[src/rtl/regfile_wb_arbiter_pkg.sv]
// ---------------------------------------------------------------------------
// regfile_wb_arbiter_pkg
// Shared constants and types for the register-file writeback arbiter:
//   AW / DW            default register-select and data widths
//   STARVE_MAX_DEFAULT default number of consecutive ALU losses tolerated
//   src_e              writeback source identifier (ALU = 0, load = 1)
//   slot_state_e       holding-register occupancy
//   RFE_IDLE           level of the active-low write enable when not writing
// ---------------------------------------------------------------------------
package regfile_wb_arbiter_pkg;

  localparam int AW                 = 4;
  localparam int DW                 = 32;
  localparam int STARVE_MAX_DEFAULT = 3;

  localparam logic RFE_IDLE = 1'b1;

  typedef enum logic {
    SRC_ALU = 1'b0,
    SRC_LD  = 1'b1
  } src_e;

  typedef enum logic {
    SLOT_EMPTY = 1'b0,
    SLOT_FULL  = 1'b1
  } slot_state_e;

endpackage

[src/rtl/regfile_wb_arbiter_wb_hold_slot.sv]
// ---------------------------------------------------------------------------
// wb_hold_slot
// One-entry VALID/READY holding register for a single writeback source.
// Ports:
//   clk_i, rst_ni     clock, synchronous active-low reset
//   valid_i/ready_o   upstream handshake; accept on a posedge with both high
//   rd_i, data_i      destination register and write data from the source
//   issue_i           arbiter is draining this slot on the coming edge
//   full_o            slot holds a write that has not been issued yet
//   rd_o, data_o      held destination register and write data
// ---------------------------------------------------------------------------
module wb_hold_slot #(
  parameter int DW = regfile_wb_arbiter_pkg::DW,
  parameter int AW = regfile_wb_arbiter_pkg::AW
) (
  input  logic          clk_i,
  input  logic          rst_ni,
  input  logic          valid_i,
  output logic          ready_o,
  input  logic [AW-1:0] rd_i,
  input  logic [DW-1:0] data_i,
  input  logic          issue_i,
  output logic          full_o,
  output logic [AW-1:0] rd_o,
  output logic [DW-1:0] data_o
);
  import regfile_wb_arbiter_pkg::*;

  slot_state_e   state_q, state_d;
  logic [AW-1:0] rd_q, rd_d;
  logic [DW-1:0] data_q, data_d;

  // Ready depends only on occupancy and the issue decision, never on valid_i,
  // so a slot being drained can be refilled on the same edge.
  assign ready_o = rst_ni && ((state_q == SLOT_EMPTY) || issue_i);

  // A refill on the draining edge must win over the drain.
  always_comb begin
    state_d = state_q;
    rd_d    = rd_q;
    data_d  = data_q;
    if (issue_i) begin
      state_d = SLOT_EMPTY;
    end
    if (valid_i && ready_o) begin
      state_d = SLOT_FULL;
      rd_d    = rd_i;
      data_d  = data_i;
    end
  end

  always_ff @(posedge clk_i) begin
    if (!rst_ni) begin
      state_q <= SLOT_EMPTY;
      rd_q    <= '0;
      data_q  <= '0;
    end else begin
      state_q <= state_d;
      rd_q    <= rd_d;
      data_q  <= data_d;
    end
  end

  assign full_o = (state_q == SLOT_FULL);
  assign rd_o   = rd_q;
  assign data_o = data_q;

endmodule

[src/rtl/regfile_wb_arbiter.sv]
// ---------------------------------------------------------------------------
// regfile_wb_arbiter
// Shares the register file's single write port between the ALU and the load
// unit. Each source feeds a one-entry holding slot; one write per cycle is
// issued into a registered WSEL/WDATA/RFE output.
// Ports:
//   CLK, CLR                        clock, synchronous active-low reset
//   ALU_VALID/ALU_READY/ALU_RD/ALU_DATA   ALU writeback handshake
//   LD_VALID/LD_READY/LD_RD/LD_DATA       load writeback handshake
//   WSEL, WDATA, RFE                registered write port (RFE active low)
//   PEND                            one bit per register with a held write
// ---------------------------------------------------------------------------
module regfile_wb_arbiter #(
  parameter int DW         = regfile_wb_arbiter_pkg::DW,
  parameter int AW         = regfile_wb_arbiter_pkg::AW,
  parameter int STARVE_MAX = regfile_wb_arbiter_pkg::STARVE_MAX_DEFAULT
) (
  input  logic             CLK,
  input  logic             CLR,
  input  logic             ALU_VALID,
  output logic             ALU_READY,
  input  logic [AW-1:0]    ALU_RD,
  input  logic [DW-1:0]    ALU_DATA,
  input  logic             LD_VALID,
  output logic             LD_READY,
  input  logic [AW-1:0]    LD_RD,
  input  logic [DW-1:0]    LD_DATA,
  output logic [AW-1:0]    WSEL,
  output logic [DW-1:0]    WDATA,
  output logic             RFE,
  output logic [2**AW-1:0] PEND
);
  import regfile_wb_arbiter_pkg::*;

  localparam logic [3:0] STARVE_LIM = 4'(STARVE_MAX);

  logic          aluFull, ldFull;
  logic [AW-1:0] aluRd, ldRd;
  logic [DW-1:0] aluData, ldData;
  logic          aluIssue, ldIssue, issueValid;
  src_e          winSrc;
  logic          aluAcc, ldAcc;

  logic          ldOlder_q, ldOlder_d;
  logic [3:0]    starve_q, starve_d;
  logic [AW-1:0] wsel_q, wsel_d;
  logic [DW-1:0] wdata_q, wdata_d;
  logic          rfe_q, rfe_d;

  wb_hold_slot #(.DW(DW), .AW(AW)) u_alu_slot (
    .clk_i  (CLK),
    .rst_ni (CLR),
    .valid_i(ALU_VALID),
    .ready_o(ALU_READY),
    .rd_i   (ALU_RD),
    .data_i (ALU_DATA),
    .issue_i(aluIssue),
    .full_o (aluFull),
    .rd_o   (aluRd),
    .data_o (aluData)
  );

  wb_hold_slot #(.DW(DW), .AW(AW)) u_ld_slot (
    .clk_i  (CLK),
    .rst_ni (CLR),
    .valid_i(LD_VALID),
    .ready_o(LD_READY),
    .rd_i   (LD_RD),
    .data_i (LD_DATA),
    .issue_i(ldIssue),
    .full_o (ldFull),
    .rd_o   (ldRd),
    .data_o (ldData)
  );

  assign aluAcc = ALU_VALID && ALU_READY;
  assign ldAcc  = LD_VALID && LD_READY;

  // Winner selection uses only slot state. Same destination forces program
  // order via the age bit; otherwise the load wins unless the ALU has lost
  // STARVE_MAX times in a row.
  always_comb begin
    issueValid = aluFull || ldFull;
    winSrc     = SRC_LD;
    if (aluFull && !ldFull) begin
      winSrc = SRC_ALU;
    end else if (aluFull && ldFull) begin
      if (aluRd == ldRd) begin
        winSrc = ldOlder_q ? SRC_LD : SRC_ALU;
      end else if (starve_q == STARVE_LIM) begin
        winSrc = SRC_ALU;
      end
    end
  end

  assign aluIssue = issueValid && (winSrc == SRC_ALU);
  assign ldIssue  = issueValid && (winSrc == SRC_LD);

  // The age bit only matters while both slots are full, so it is updated
  // whenever one slot is filled while the other keeps its entry. A
  // simultaneous accept makes the ALU the older one.
  always_comb begin
    ldOlder_d = ldOlder_q;
    if (aluAcc && ldAcc) begin
      ldOlder_d = 1'b0;
    end else if (aluAcc && ldFull && !ldIssue) begin
      ldOlder_d = 1'b1;
    end else if (ldAcc && aluFull && !aluIssue) begin
      ldOlder_d = 1'b0;
    end
  end

  // The ALU can only lose while full, so any other situation clears the count.
  always_comb begin
    starve_d = 4'd0;
    if (aluFull && !aluIssue) begin
      starve_d = (starve_q == STARVE_LIM) ? starve_q : starve_q + 4'd1;
    end
  end

  // WSEL/WDATA keep their last values on idle cycles; only RFE goes idle.
  always_comb begin
    wsel_d  = wsel_q;
    wdata_d = wdata_q;
    rfe_d   = RFE_IDLE;
    if (aluIssue) begin
      wsel_d  = aluRd;
      wdata_d = aluData;
      rfe_d   = ~RFE_IDLE;
    end else if (ldIssue) begin
      wsel_d  = ldRd;
      wdata_d = ldData;
      rfe_d   = ~RFE_IDLE;
    end
  end

  always_ff @(posedge CLK) begin
    if (!CLR) begin
      ldOlder_q <= 1'b0;
      starve_q  <= 4'd0;
      wsel_q    <= '0;
      wdata_q   <= '0;
      rfe_q     <= RFE_IDLE;
    end else begin
      ldOlder_q <= ldOlder_d;
      starve_q  <= starve_d;
      wsel_q    <= wsel_d;
      wdata_q   <= wdata_d;
      rfe_q     <= rfe_d;
    end
  end

  assign WSEL  = wsel_q;
  assign WDATA = wdata_q;
  assign RFE   = rfe_q;

  always_comb begin
    PEND = '0;
    if (aluFull) begin
      PEND[aluRd] = 1'b1;
    end
    if (ldFull) begin
      PEND[ldRd] = 1'b1;
    end
  end

endmodule
[config.mk]
export PLATFORM = asap7
export DESIGN_NAME = regfile_wb_arbiter
export DESIGN_NICKNAME = d
export VERILOG_FILES = /design/src/rtl/regfile_wb_arbiter_pkg.sv /design/src/rtl/regfile_wb_arbiter_wb_hold_slot.sv /design/src/rtl/regfile_wb_arbiter.sv
export SDC_FILE = /design/constraint.sdc
export NUM_CORES = 1
export LEC_CHECK = 0
export ABC_AREA = 1
export BUFFER_PORTS_ARGS = -buffer_cell BUFx3_ASAP7_75t_R
export CAP_MARGIN = 15
export CORE_ASPECT_RATIO = 1.75
export CORE_MARGIN = 0.75
export CORE_UTILIZATION = 50
export CORNER = TC
export DETAILED_ROUTE_END_ITERATION = 8
export GPL_ROUTABILITY_DRIVEN = 0
export PLACE_DENSITY = 0.74
export SLEW_MARGIN = 30
export SYNTH_ARGS = -nofsm -noshare
export SYNTH_HDL_FRONTEND = slang
export SYNTH_SLANG_ARGS = --single-unit
[constraint.sdc]
# times in ps, capacitances in fF
create_clock -name CLK -period 500 [get_ports CLK]
set_clock_uncertainty 10 [all_clocks]
set_input_delay 50 -clock CLK [delete_from_list [all_inputs] [get_ports CLK]]
set_output_delay 50 -clock CLK [all_outputs]
set_load 0.5 [all_outputs]
[asap7_excerpts/config.mk]
# From asap7/config.mk (excerpt)
# The design's config.mk overrides what is set with ?=.
export DONT_USE_CELLS          = *x1p*_ASAP7* *xp*_ASAP7*
export DONT_USE_CELLS          += SDF* ICG*
export IO_PLACER_H             ?= M4
export IO_PLACER_V             ?= M5
export MIN_ROUTING_LAYER       ?= M2
export MIN_CLK_ROUTING_LAYER   ?= M4
export MAX_ROUTING_LAYER       ?= M7
[asap7_excerpts/tech.lef]
# From asap7/lef/asap7_tech_1x_201209.lef (excerpt)
LAYER M2
  TYPE ROUTING ;
  DIRECTION HORIZONTAL ;
  WIDTH 0.018 ;
  PITCH 0.045 0.036 ;
END M2
LAYER M3
  TYPE ROUTING ;
  DIRECTION VERTICAL ;
  PITCH 0.036 ;
  WIDTH 0.018 ;
END M3
LAYER M4
  TYPE ROUTING ;
  DIRECTION HORIZONTAL ;
  PITCH 0.048 ;
  WIDTH 0.024 ;
END M4
LAYER M5
  TYPE ROUTING ;
  DIRECTION VERTICAL ;
  PITCH 0.048 ;
  WIDTH 0.024 ;
END M5
LAYER M6
  TYPE ROUTING ;
  DIRECTION HORIZONTAL ;
  PITCH 0.064 ;
  WIDTH 0.032 ;
END M6
LAYER M7
  TYPE ROUTING ;
  DIRECTION VERTICAL ;
  PITCH 0.064 ;
  WIDTH 0.032 ;
  TYPE ROUTING ;
  DIRECTION VERTICAL ;
END M7
# From asap7/lef/asap7sc7p5t_28_R_1x_220121a.lef (excerpt)
SITE asap7sc7p5t
  CLASS CORE ;
  SIZE 0.054 BY 0.270 ;
END asap7sc7p5t
[asap7_excerpts/setRC.tcl]
# From asap7/setRC.tcl (excerpt)
# Resistance in kohm and capacitance in fF, per um of wire. Final timing uses extracted values instead.
set_layer_rc -layer M2 -resistance 4.62311E-02 -capacitance 1.84542E-01
set_layer_rc -layer M3 -resistance 3.63251E-02 -capacitance 1.53955E-01
set_layer_rc -layer M4 -resistance 2.03083E-02 -capacitance 1.89434E-01
set_layer_rc -layer M5 -resistance 1.93005E-02 -capacitance 1.71593E-01
set_layer_rc -layer M6 -resistance 1.18619E-02 -capacitance 1.76146E-01
set_layer_rc -layer M7 -resistance 1.25311E-02 -capacitance 1.47030E-01
set_wire_rc -signal -resistance 3.23151E-02 -capacitance 1.73323E-01
set_wire_rc -clock -resistance 5.13971E-02 -capacitance 1.44549E-01
[asap7_excerpts/cells.lib]
/* An excerpt, not the whole library; the values are those that the flow read. Cells: for some kinds
   of gate, the type with the most instances after synthesis of the first run. Some cells of the
   worst setup path after layout of the first run are included. Some of that path's arcs have their
   delay table, with only the index points near the path's slews and loads. Of an arc's conditions,
   only those that set its delay on the path are kept. Units and nominal conditions, the same in
   each file, are given once. Everything else is left out. */
/* asap7/lib/NLDM/asap7sc7p5t_AO_RVT_TT_nldm_211120.lib.gz */
library (asap7sc7p5t_AO_RVT_TT_nldm_211120) {
  delay_model : table_lookup;
  capacitive_load_unit (1,ff);
  leakage_power_unit : "1pW";
  time_unit : "1ps";
  voltage_unit : "1V";
  nom_temperature : 25;
  nom_voltage : 0.7;
  operating_conditions (PVT_0P7V_25C) {
    process : 1;
    temperature : 25;
    voltage : 0.7;
  }
  lu_table_template (delay_template_7x7_x1) {
    variable_1 : input_net_transition;
    variable_2 : total_output_net_capacitance;
  }
  cell (AOI21x1_ASAP7_75t_R) {
    area : 0.11664;
    pin (Y) {
      direction : output;
      function : "(!A1 * !B) + (!A2 * !B)";
      timing () {
        related_pin : "A1";
        timing_sense : negative_unate;
        timing_type : combinational;
        cell_rise (delay_template_7x7_x1) {
          index_1 ("10, 20, 40, 80");
          index_2 ("5.76, 11.52, 23.04");
          values ( \
            "31.0021, 53.3398, 97.9314", \
            "33.635, 56.0495, 100.545", \
            "38.7575, 61.2457, 105.968", \
            "48.176, 71.9546, 116.575" \
          );
        }
      }
    }
    pin (A1) {
      direction : input;
      capacitance : 1.11252;
    }
    pin (A2) {
      direction : input;
      capacitance : 0.963289;
    }
    pin (B) {
      direction : input;
      capacitance : 1.13437;
    }
  }
}
/* asap7/lib/NLDM/asap7sc7p5t_INVBUF_RVT_TT_nldm_220122.lib.gz */
library (asap7sc7p5t_INVBUF_RVT_TT_nldm_211120) {
  lu_table_template (delay_template_7x7_x1) {
    variable_1 : input_net_transition;
    variable_2 : total_output_net_capacitance;
  }
  cell (BUFx3_ASAP7_75t_R) {
    area : 0.08748;
    pin (Y) {
      direction : output;
      function : "A";
      timing () {
        related_pin : "A";
        timing_sense : positive_unate;
        timing_type : combinational;
        cell_fall (delay_template_7x7_x1) {
          index_1 ("20, 40, 80");
          index_2 ("1.44, 2.88");
          values ( \
            "22.0225, 24.2364", \
            "28.2286, 30.5576", \
            "36.802, 39.3076" \
          );
        }
      }
    }
    pin (A) {
      direction : input;
      capacitance : 0.62959;
    }
  }
  cell (INVx1_ASAP7_75t_R) {
    area : 0.04374;
    leakage_power () {
      value : 51.1588;
    }
    pin (Y) {
      direction : output;
      function : "!A";
    }
    pin (A) {
      direction : input;
      capacitance : 0.619928;
    }
  }
}
/* asap7/lib/NLDM/asap7sc7p5t_OA_RVT_TT_nldm_211120.lib.gz */
library (asap7sc7p5t_OA_RVT_TT_nldm_211120) {
  cell (OAI21x1_ASAP7_75t_R) {
    area : 0.11664;
    leakage_power () {
      value : 140.085;
    }
    pin (Y) {
      direction : output;
      function : "(!A1 * !A2) + (!B)";
    }
    pin (A1) {
      direction : input;
      capacitance : 1.1124;
    }
    pin (A2) {
      direction : input;
      capacitance : 0.952497;
    }
    pin (B) {
      direction : input;
      capacitance : 1.25069;
    }
  }
}
/* asap7/lib/NLDM/asap7sc7p5t_SEQ_RVT_TT_nldm_220123.lib */
library (asap7sc7p5t_SEQ_RVT_TT_nldm_220123) {
  cell (DFFHQNx1_ASAP7_75t_R) {
    area : 0.2916;
    leakage_power () {
      value : 229.737;
    }
    pin (QN) {
      direction : output;
      function : "IQN";
    }
    pin (CLK) {
      direction : input;
      capacitance : 0.474736;
    }
    pin (D) {
      direction : input;
      capacitance : 0.558822;
    }
    ff (IQN,IQNN) {
      clocked_on : "CLK";
      next_state : "!D";
    }
  }
}
/* asap7/lib/NLDM/asap7sc7p5t_SIMPLE_RVT_TT_nldm_211120.lib.gz */
library (asap7sc7p5t_SIMPLE_RVT_TT_nldm_211120) {
  lu_table_template (delay_template_7x7_x1) {
    variable_1 : input_net_transition;
    variable_2 : total_output_net_capacitance;
  }
  cell (AND2x2_ASAP7_75t_R) {
    area : 0.08748;
    leakage_power () {
      value : 149.786;
    }
    pin (Y) {
      direction : output;
      function : "(A * B)";
    }
    pin (A) {
      direction : input;
      capacitance : 0.483326;
    }
    pin (B) {
      direction : input;
      capacitance : 0.526322;
    }
  }
  cell (NAND2x1_ASAP7_75t_R) {
    area : 0.08748;
    leakage_power () {
      value : 91.2355;
    }
    pin (Y) {
      direction : output;
      function : "(!A) + (!B)";
      timing () {
        related_pin : "A";
        timing_sense : negative_unate;
        timing_type : combinational;
        cell_rise (delay_template_7x7_x1) {
          index_1 ("20, 40, 80");
          index_2 ("1.44, 2.88");
          values ( \
            "18.7545, 24.5881", \
            "25.3203, 32.1452", \
            "34.8475, 43.9521" \
          );
        }
      }
    }
    pin (A) {
      direction : input;
      capacitance : 0.990183;
    }
    pin (B) {
      direction : input;
      capacitance : 0.990331;
    }
  }
  cell (NOR2x1_ASAP7_75t_R) {
    area : 0.08748;
    pin (Y) {
      direction : output;
      function : "(!A * !B)";
      timing () {
        related_pin : "B";
        timing_sense : negative_unate;
        timing_type : combinational;
        cell_fall (delay_template_7x7_x1) {
          index_1 ("40, 80");
          index_2 ("0.72, 1.44, 2.88");
          values ( \
            "15.2783, 19.5744, 26.2043", \
            "20.1884, 25.9605, 35.1044" \
          );
        }
      }
    }
    pin (A) {
      direction : input;
      capacitance : 1.00136;
    }
    pin (B) {
      direction : input;
      capacitance : 1.01718;
    }
  }
  cell (XNOR2x1_ASAP7_75t_R) {
    area : 0.17496;
    pin (Y) {
      direction : output;
      function : "(A * B) + (!A * !B)";
      timing () {
        related_pin : "B";
        timing_sense : positive_unate;
        timing_type : combinational;
        when : "A";
        cell_fall (delay_template_7x7_x1) {
          index_1 ("80, 160");
          index_2 ("0.72, 1.44");
          values ( \
            "36.5114, 39.0664", \
            "47.3347, 50.1134" \
          );
        }
      }
    }
    pin (A) {
      direction : input;
      capacitance : 1.51956;
    }
    pin (B) {
      direction : input;
      capacitance : 1.51635;
    }
  }
}
---- The excerpt's cells in the synthesized netlist of the first run ----
cells by type
  library cell      number  area of all instances (µm²)
  OAI21x1           148     17.263
  DFFHQNx1          116     33.826
  INVx1             86      3.762
  NAND2x1           77      6.736
  AND2x2            75      6.561
  NOR2x1            45      3.937
  AOI21x1           4       0.467
  XNOR2x1           3       0.525
  other types (17)  123     15.178
  all cells         677     88.253

---- Worst setup path after layout of the first run, arc by arc ----
With extracted wires. A load is pins plus wire; the timer also models wire resistance, so a delay can differ from the table's value at that load.
start of the path
  kind .................................... reg2out
  launch clock arrival .................... 82.2 ps
arc by arc
  library cell  arc        edge in and out  wire delay to the input (ps)  slew at the input (ps)  load capacitance (fF)  arc delay (ps)  arrival at the output (ps)
  DFFHQNx1      CLK -> QN  rise -> fall     0.0                           14.4                    9.40                   87.2            169.4
  XNOR2x1       B -> Y     fall -> fall     0.6                           80.4                    1.00                   37.5            207.5
  NAND2x1       A -> Y     fall -> rise     0.1                           23.1                    2.57                   24.4            232.0
  OAI21x1       A1 -> Y    rise -> fall     0.2                           31.2                    1.86                   16.1            248.2
  AOI21x1       A1 -> Y    fall -> rise     0.2                           25.9                    7.67                   42.3            290.7
  NOR2x1        B -> Y     rise -> fall     0.4                           74.7                    1.12                   22.5            313.6
  BUFx3         A -> Y     fall -> fall     0.2                           23.9                    0.73                   22.1            336.0
at the end point
  data arrival time ....................... 336.0 ps
  required time ........................... 440.0 ps
  slack ................................... 104.0 ps

==> impl_metrics.toml, run 1 <==
[outcome]
status = "finished, final reports clean"

[clock_tree]
post-cts-setup-buffers = 0
cts_tree = "done"
clk_pin_slew_ps = 14
insertion_delay_ps = 82
cts_sinks = 116
cts_root_buf = "BUFx4"
cts_max_level = 4
hold_buffers = 152
post_cts_resized = 0
cts_inserted_buffers = 17
clockBufferDepth = 2

[detailed_routing]
wirelength_mm = 1.70
drcViolationCount = 0
ant_nets = 0
vias_per_cell = 5.86
vias = 6385
wl_per_cell_microns = 1.56
dr.pass1.iters = 4
drtIter0Drc = 95

[floorplanning]
dieArea_sq_um = 220
rows = 64
initial_core_util_pct = 51.1
io_pins = 131
die_w_microns = 11.5
design.core.area_sq_um = 173
die_h_microns = 19.1

[worst_setup_path]
startpoint_type = "register"
crit_chain = "XNOR2x1 -> NAND2x1 -> OAI21x1 -> AOI21x1 -> NOR2x1 -> BUFx3"
worstPathRequired_ps = 440
cp_num_buf_inv = 1
worstPathArrival_ps = 336
path_max_fanout = 12
endpoint_kind = "output pin"
cp_top_family = "flip-flops"
slowest_stage = "DFFHQNx1"
critPathKind = "register to output pin"
slowest_delay_ps = 87

[synth]
synth_top_area_share_pct = 38.3
yosys.area.top_type = "DFFHQNx1"
ys.flop_type = "DFFHQNx1"
synth_cells = 677
synthSimpleGateAreaFrac_pct = 27.7
synth-xor-area-share_pct = 2.05
ys_warn_count = 1
synth_comb_area_leader = "simple AND/OR/NAND/NOR gates"
yosysUniqueCellTypes = 25
netlist_top_cells_area = "DFFHQNx1, OAI21x1, NAND2x1, AND2x2, NAND2x2"
avgSynthCellArea_sq_um = 0.130
syn_area_sq_um = 88.3
syn_nets = 753
synth-compound-area-share_pct = 22.6
ys_ff_latch = 116
synth_commonest_cells = "OAI21x1, DFFHQNx1, INVx1, NAND2x1, AND2x2"
synthAdderAreaFrac_pct = 0
ys_async_sr_fraction_pct = 0
synth_most_common_cell = "OAI21x1"
ys_seq_area_share_pct = 38.3

[global_routing]
grt_max_degree = 51
grt.overflow.total = 0
grt_usage_pct = 9.97
grt_pass1_vias = 6672
grt_pass1_wl_mm = 2.88

[power_and_ir_drop]
cellPowerDensity_nw_per_um2 = 7360
vdd_drop_max_uv = 3750
p_leak_uw = 0.108

[flow_run]
max_cap_viol_count = 0

[timing]
tightest_slew_ps = 186
rsz0062_at_grt = "no"
post-route-period-util_pct = 79.2
finalHoldViolCount = 0
tns_ps = 0
max-slew-margin-rel_pct = 41.9
max_freq_mhz = 2530
min_period_ps = 396
setup_viol = 0
maxSlewViolCount = 0

[finish]
fin_nets = 1024
layoutNonFillerInstCount = 1089
drive_gt1_share_pct = 46.8
area_growth_pct = 33.5
antenna_cells = 0

[placed_design]
port_buffers = 130
dp_hpwl_mm = 1.17
dpl.cell_count = 904

[min_path]
hold_class = "input port to register"
==> metrics by stage <==
stage / hold slack, ps / worst slack (ps) / cell area (sq um) / power (uW) / utilization [%]
4_1_cts: 0.336 / 105 / 118 / 870 / 68.2
5_1_grt: 2.23 / 92.6 / 118 / 889 / 68.2
6_report: 5.09 / 104 / 118 / 867 / 68.2
3_3_place_gp: 56.5 / 147 / 100 / 461 / 57.9
3_5_place_dp: 56.9 / 139 / 100 / 463 / 57.9
2_1_floorplan: 44.6 / 184 / 88.3 / 427 / -
==> cell families (layout without fill, tap and decap cells) <==
family / after synthesis / after routing
flops: 116 / 116
xor+xnor: 11 / 11
simple gates: 250 / 250
compound gates: 171 / 171
buf+inv: 129 / 413
==> registers in the layout (all words and copies together) (netlist names) <==
name and flops:
u_ld_slot.full_o 1, WSEL 4, u_alu_slot.rd_o 4, u_alu_slot.full_o 1
u_ld_slot.rd_o 4, WDATA 32, starve_q 4, ldOlder_q 1
u_ld_slot.data_o 32, RFE 1, u_alu_slot.data_o 32
==> worst reg2reg max path: cells and delay by family (launching register included) <==
kind	cells	stage delay [ps]
AO/OA/AOI/OAI	3	74
XOR/XNOR	1	38
buffers and inverters	1	45
flip-flops	1	87
AND/OR/NAND/NOR	3	123
==> per-layer routing <==
layer  part of all wire [%]  wire [microns]  track usage, %  vias to the layer above
M5                      4.8              81            3.89                        0
M3                       56             944            22.6                      290
M4                      5.4              92            2.35                      116
M1                        -               -               -                     2671
M7                        0               0               0                        -
M2                       34             578            19.1                     3308
M6                        0               0               0                        0
==> path summary, 6_finish.rpt <==
check / slack (ps) / from / cells after the start / to
max: 104 / u_ld_slot.rd_o[3]$_SDFFE_PN0P_ / 6 / ALU_READY
min: 5 / ALU_VALID / 4 / u_alu_slot.full_o$_SDFFE_PN0P_
max reg2reg: 112 / u_ld_slot.rd_o[3]$_SDFFE_PN0P_ / 8 / u_alu_slot.data_o[23]$_SDFFE_PN0P_
min reg2reg: 54 / u_ld_slot.data_o[14]$_SDFFE_PN0P_ / 2 / WDATA[14]$_SDFFE_PN0P_
==> cell type report <==
type	instances	area [sq um]
clock buffers	27	6.23
clock inverters	5	0.437
fillers	896	54.8
inverters	87	3.82
multi-input cells	432	46.2
flip-flops and latches	116	33.8
well taps	128	3.73
repair buffers	294	23.5
==> cells in the final DEF (no fill, tap or decap), types with 2 or more instances in the layout <==
| cell | n |
|---|---|
| AND2x2 | 75 |
| AND3x1 | 11 |
| AO32x1 | 16 |
| AOI21x1 | 4 |
| BUFx10 | 18 |
| BUFx2 | 155 |
| BUFx24 | 5 |
| BUFx3 | 140 |
| DFFHQNx1 | 116 |
| INVx1 | 86 |
| INVx3 | 3 |
| NAND2x1 | 77 |
| NAND2x2 | 34 |
| NAND3x1 | 3 |
| NOR2x1 | 45 |
| NOR2x2 | 2 |
| OA211x2 | 2 |
| OAI21x1 | 148 |
| XNOR2x1 | 3 |
| XOR2x2 | 7 |
==> report_power, final <==
part / switching, uW / internal (uW)
clock network: 125 / 268
logic: 82.5 / 79.6
registers: 9.69 / 302
total: 217 / 650
Note: power is estimated with default switching activity, not from simulation.
==> inputs of run 2 (changes only) <==
Clock period 500 ps to 370 ps, I/O delays scaled along.
==> impl_metrics.toml, run 2 (synthesized netlist as in run 1, its figures left out) <==
[detailed_routing]
drcViolationCount = 0
drt-m2-wl_microns = 600
dr.pass1.iters = 4
wl_m3_mm = 1.03
wl_per_cell_microns = 1.54
wl_m4_microns = 97
wirelength_mm = 1.80
ant_nets = 0
vias = 6800
vias_per_cell = 5.82
drtIter0Drc = 77

[floorplanning]
io_pins = 131
die_h_microns = 19.1
dieArea_sq_um = 220
rows = 64
die_w_microns = 11.5
design.core.area_sq_um = 173
initial_core_util_pct = 51.1

[finish]
antenna_cells = 0
mostFrequentLayoutCell = "BUFx2"
layoutNonFillerInstCount = 1169
finalCoreUtilization_pct = 71.8
final_cell_mix = "BUFx2, BUFx3, OAI21x1"
area_growth_pct = 40.4
drive_gt1_share_pct = 51.3
fin_nets = 1104
fin_area_sq_um = 124

[timing]
rsz0062_at_grt = "no"
holdWs_ps = 3.04
finalHoldViolCount = 0
max-slew-margin-rel_pct = 53.5
maxSlewViolCount = 0
post-route-period-util_pct = 96.2
max_freq_mhz = 2810
tns_ps = 0
min_period_ps = 356
setup_viol = 0
tightest_slew_ps = 149

[worst_setup_path]
r2r_cells = 10
endpoint = "u_alu_slot.data_o[12]$_SDFFE_PN0P_"
slowest_delay_ps = 72
critPathKind = "register to register"
worstPathArrival_ps = 409
ff2ff_setup_slack_ps = 14
slowest_stage = "DFFHQNx2"
rr_startpoint = "u_ld_slot.rd_o[3]$_SDFFE_PN0P_"
startpoint_type = "register"
r2r_end = "u_alu_slot.data_o[12]$_SDFFE_PN0P_"
setup.worst_path.start = "u_ld_slot.rd_o[3]$_SDFFE_PN0P_"
crit_chain = "XOR2x2 -> NOR2x2 -> NAND3x1 -> AOI21x1 -> BUFx3 -> NOR3x2 -> BUFx10 -> NAND2x2 -> BUFx2 -> OAI21x1"
path_max_fanout = 39
endpoint_kind = "register"
worstPathRequired_ps = 423

[placed_design]
port_buffers = 130
dpl.cell_count = 908
placed_cell_area_sq_um = 101
dp_hpwl_mm = 1.17

[global_routing]
grt_max_degree = 55
grt.overflow.total = 0
grt_pass1_wl_mm = 2.98
grt_usage_pct = 10.2
grt_pass1_vias = 7007

[outcome]
status = "finished, final reports clean"

[clock_tree]
clk_pin_slew_ps = 15
insertion_delay_ps = 83
clockBufferDepth = 2
cts_tree = "done"
cts_sinks = 116
cts_inserted_buffers = 17
cts_root_buf = "BUFx4"
cts_max_level = 4

[flow_run]
max_cap_viol_count = 0

[power_and_ir_drop]
cellPowerDensity_nw_per_um2 = 9170
p_leak_uw = 0.116
vdd_drop_max_uv = 4010

[min_path]
hold_class = "input port to register"
==> run 2: cell types whose count changed in the layout (fill, tap and decap cells not counted) <==
cell | previous run | this run
BUFx16f | 0 | 1
INVx5 | 1 | 2
BUFx2 | 155 | 218
BUFx10 | 18 | 19
INVx3 | 3 | 4
BUFx3 | 140 | 152
DFFHQNx2 | 0 | 4
DFFHQNx1 | 116 | 112
BUFx24 | 5 | 3
BUFx6f | 1 | 3
BUFx12f | 0 | 1
==> run 2: layout make-up <==
| type | instances | area, sq um |
|---|---|---|
| clock buffer | 25 | 5.35 |
| clock inverter | 7 | 0.612 |
| fill | 831 | 48.7 |
| inverter | 87 | 3.82 |
| multi-input combinational | 432 | 46.2 |
| sequential | 116 | 33.9 |
| tap | 128 | 3.73 |
| timing repair buffer | 374 | 30.3 |
==> run 2: power breakdown <==
group	total [uW]	internal, uW	leakage, uW	switching [uW]
sequential	420	409	0.0263	11.3
combinational	238	120	0.0810	118
clock	478	311	0.00878	167
total	1140	840	0.116	296
==> run 2: what timing repair did <==
| action | CTS | global route |
|---|---|---|
| hold buffers | 190 | 26 |
| setup buffers | 4 | 7 |
| pin swaps | 1 | 2 |
| setup endpoints to repair | 1 | 1 |
| hold endpoints to repair | 75 | 17 |
| resized for setup | 3 | 1 |
==> run 2: worst min path at each step <==
stage	from	to	slack, ps	cells after the start
final	LD_DATA[28]	u_ld_slot.data_o[28]$_SDFFE_PN0P_	3	5
after global routing	LD_DATA[28]	u_ld_slot.data_o[28]$_SDFFE_PN0P_	0.5	5
after CTS	LD_DATA[23]	u_ld_slot.data_o[23]$_SDFFE_PN0P_	-33	3
after detailed placement	ALU_DATA[3]	u_alu_slot.data_o[3]$_SDFFE_PN0P_	50	3
after global placement	ALU_DATA[28]	u_alu_slot.data_o[28]$_SDFFE_PN0P_	50	3
after floorplan	ALU_DATA[27]	u_alu_slot.data_o[27]$_SDFFE_PN0P_	32	2
==> run 2: metrics by stage <==
stage	setup slack (ps)	total power (uW)
final	13.9	1140
after global routing	3.86	1170
after CTS	0.884	1130
after detailed placement	45.7	627
after global placement	49.7	624
after floorplan	54.1	577
==> run 2: per-layer routing <==
layer | GRT usage, % | part of all wire [%] | vias up
M7 | 0 | 0 | -
M6 | 0 | 0 | 0
M5 | 3.21 | 3.8 | 0
M4 | 2.86 | 5.4 | 110
M3 | 24.2 | 57 | 284
M2 | 18.8 | 33 | 3574
M1 | - | - | 2832
==> run 2: critical path, delay by kind of cell (launching register included) <==
kind / cells / cell delay, ps
AOI/OAI and AO/OA: 2 / 25
xor gates and xnor gates: 1 / 45
buffers and inverters: 3 / 89
DFF: 1 / 72
and+or+nand+nor: 4 / 63
==> inputs of run 3 (changes only) <==
==> constraint.sdc (replaced) <==
# times in ps, capacitances in fF
create_clock -name CLK -period 370 [get_ports CLK]
set_clock_uncertainty 10 [all_clocks]
set_input_delay 74 -clock CLK [delete_from_list [all_inputs] [get_ports CLK]]
set_output_delay 74 -clock CLK [all_outputs]
set_load 0.5 [all_outputs]
==> impl_metrics.toml, run 3 (synthesized netlist as in run 1, its figures left out) <==
[outcome]
status = "finished, final reports clean"

[power_and_ir_drop]
p_clk_share_pct = 41.6
p_seq_share_pct = 39.0
power_uw = 1080
comb_power_share_pct = 19.4
p_sw_uw = 277
vdd_drop_max_uv = 4720
cellPowerDensity_nw_per_um2 = 9670
netSwitchingFraction_pct = 25.7
internal_power_uw = 801
p_leak_uw = 0.103

[worst_setup_path]
path_max_fanout = 5
worstPathArrival_ps = 284
endpoint_kind = "output pin"
r2r_cells = 10
critPathKind = "register to output pin"
worstPathRequired_ps = 286
startpoint_type = "register"

[detailed_routing]
wl_m4_microns = 88
drcViolationCount = 0
wl_per_cell_microns = 1.64
wl_m3_microns = 926
ant_nets = 0
wirelength_mm = 1.65
vias_per_cell = 5.99
drtIter0Drc = 80
dr.pass1.iters = 3
vias = 6011
drt-m2-wl_microns = 561

[clock_tree]
cts_sinks = 116
cts_inserted_buffers = 17
insertion_delay_ps = 83
cts_tree = "done"
clk_pin_slew_ps = 14
clockBufferDepth = 2
cts_root_buf = "BUFx4"
cts_max_level = 4

[min_path]
hold_class = "input port to register"
hold_depth = 3

[finish]
fin_nets = 939
mostFrequentLayoutCell = "BUFx3"
fin_area_sq_um = 111
final_cell_mix = "BUFx3, OAI21x1, DFFHQNx1"
finalCoreUtilization_pct = 64.6
area_growth_pct = 26.3
layoutNonFillerInstCount = 1003
drive_gt1_share_pct = 42.7
antenna_cells = 0

[placed_design]
placed_cell_area_sq_um = 101
dpl.cell_count = 907
port_buffers = 130
dp_hpwl_mm = 1.19
dp_slack_ps = 38.0

[floorplanning]
die_w_microns = 11.5
die_h_microns = 19.1
rows = 64
design.core.area_sq_um = 173
dieArea_sq_um = 220
io_pins = 131
initial_core_util_pct = 51.1

[timing]
maxSlewViolCount = 0
finalHoldViolCount = 0
max_freq_mhz = 2710
final.setup.worst_slack_ps = 1.64
min_period_ps = 368
post-route-period-util_pct = 99.6
tightest_slew_ps = 169
setup_viol = 0
rsz0062_at_grt = "yes"
max-slew-margin-rel_pct = 47.2

[global_routing]
grt_pass1_vias = 6121
grt.overflow.total = 0
grt_usage_pct = 9.45
grt_pass1_wl_mm = 2.69
grt_max_degree = 57

[flow_run]
max_cap_viol_count = 0
## run 3: path summary, 6_finish.rpt
check	endpoint	from	slack [ps]
setup / recovery	ALU_READY	u_alu_slot.rd_o[0]$_SDFFE_PN0P_	2
hold / removal	u_alu_slot.data_o[27]$_SDFFE_PN0P_	ALU_DATA[27]	3
setup reg to reg	u_alu_slot.data_o[5]$_SDFFE_PN0P_	u_alu_slot.rd_o[0]$_SDFFE_PN0P_	24
hold reg to reg	WDATA[4]$_SDFFE_PN0P_	u_ld_slot.data_o[4]$_SDFFE_PN0P_	53
## run 3: critical path, cell delays in order, from the launching register on
cell	delay [ps]
DFFHQNx2	73
XOR2x2	44
NOR2x2	13
NAND3x1	18
AOI21x1	17
NOR2x1	15
BUFx3	20
## run 3: power groups by stage
stage / clock [uW] / combinational [uW] / sequential [uW]
after floorplan: 0 / 149 / 429
final: 449 / 209 / 421
after global routing: 466 / 219 / 421
after CTS: 453 / 205 / 421
after global placement: 0 / 193 / 431
after detailed placement: 0 / 196 / 432
## run 3: timing repair
action / in CTS / in global routing
endpoints found under the setup margin: 4 / 13
pin swaps: 7 / 8
setup buffers: 9 / 3
hold endpoints to repair: 29 / 24
gates resized for setup: 5 / 6
hold buffers: 29 / 24
## run 3: final cells by class
| cell class | instances | area, sq um |
|---|---|---|
| fillers | 894 | 61.1 |
| multi-input cells | 432 | 46.3 |
| flip-flops and latches | 116 | 33.9 |
| repair buffers | 209 | 18.2 |
| clock buffers | 26 | 5.19 |
| inverters | 87 | 3.88 |
| well taps | 128 | 3.73 |
| clock inverters | 5 | 0.365 |
## run 3: layer usage
metal | track usage [%] | vias to the layer above | share of wire, %
M1 | - | 2503 | -
M2 | 17.9 | 3142 | 34
M3 | 21.3 | 263 | 56
M4 | 2.64 | 103 | 5.3
M5 | 3.62 | 0 | 4.4
M6 | 0 | 0 | 0
M7 | 0 | - | 0
## run 3: per-stage QoR
stage | setup TNS (ps) | hold slack (ps)
6_report | 0 | 3.17
5_1_grt | -15.6 | 0.0568
4_1_cts | -7.72 | 0.0157
3_5_place_dp | 0 | 57.3
3_3_place_gp | 0 | 56.4
2_1_floorplan | 0 | 55.7
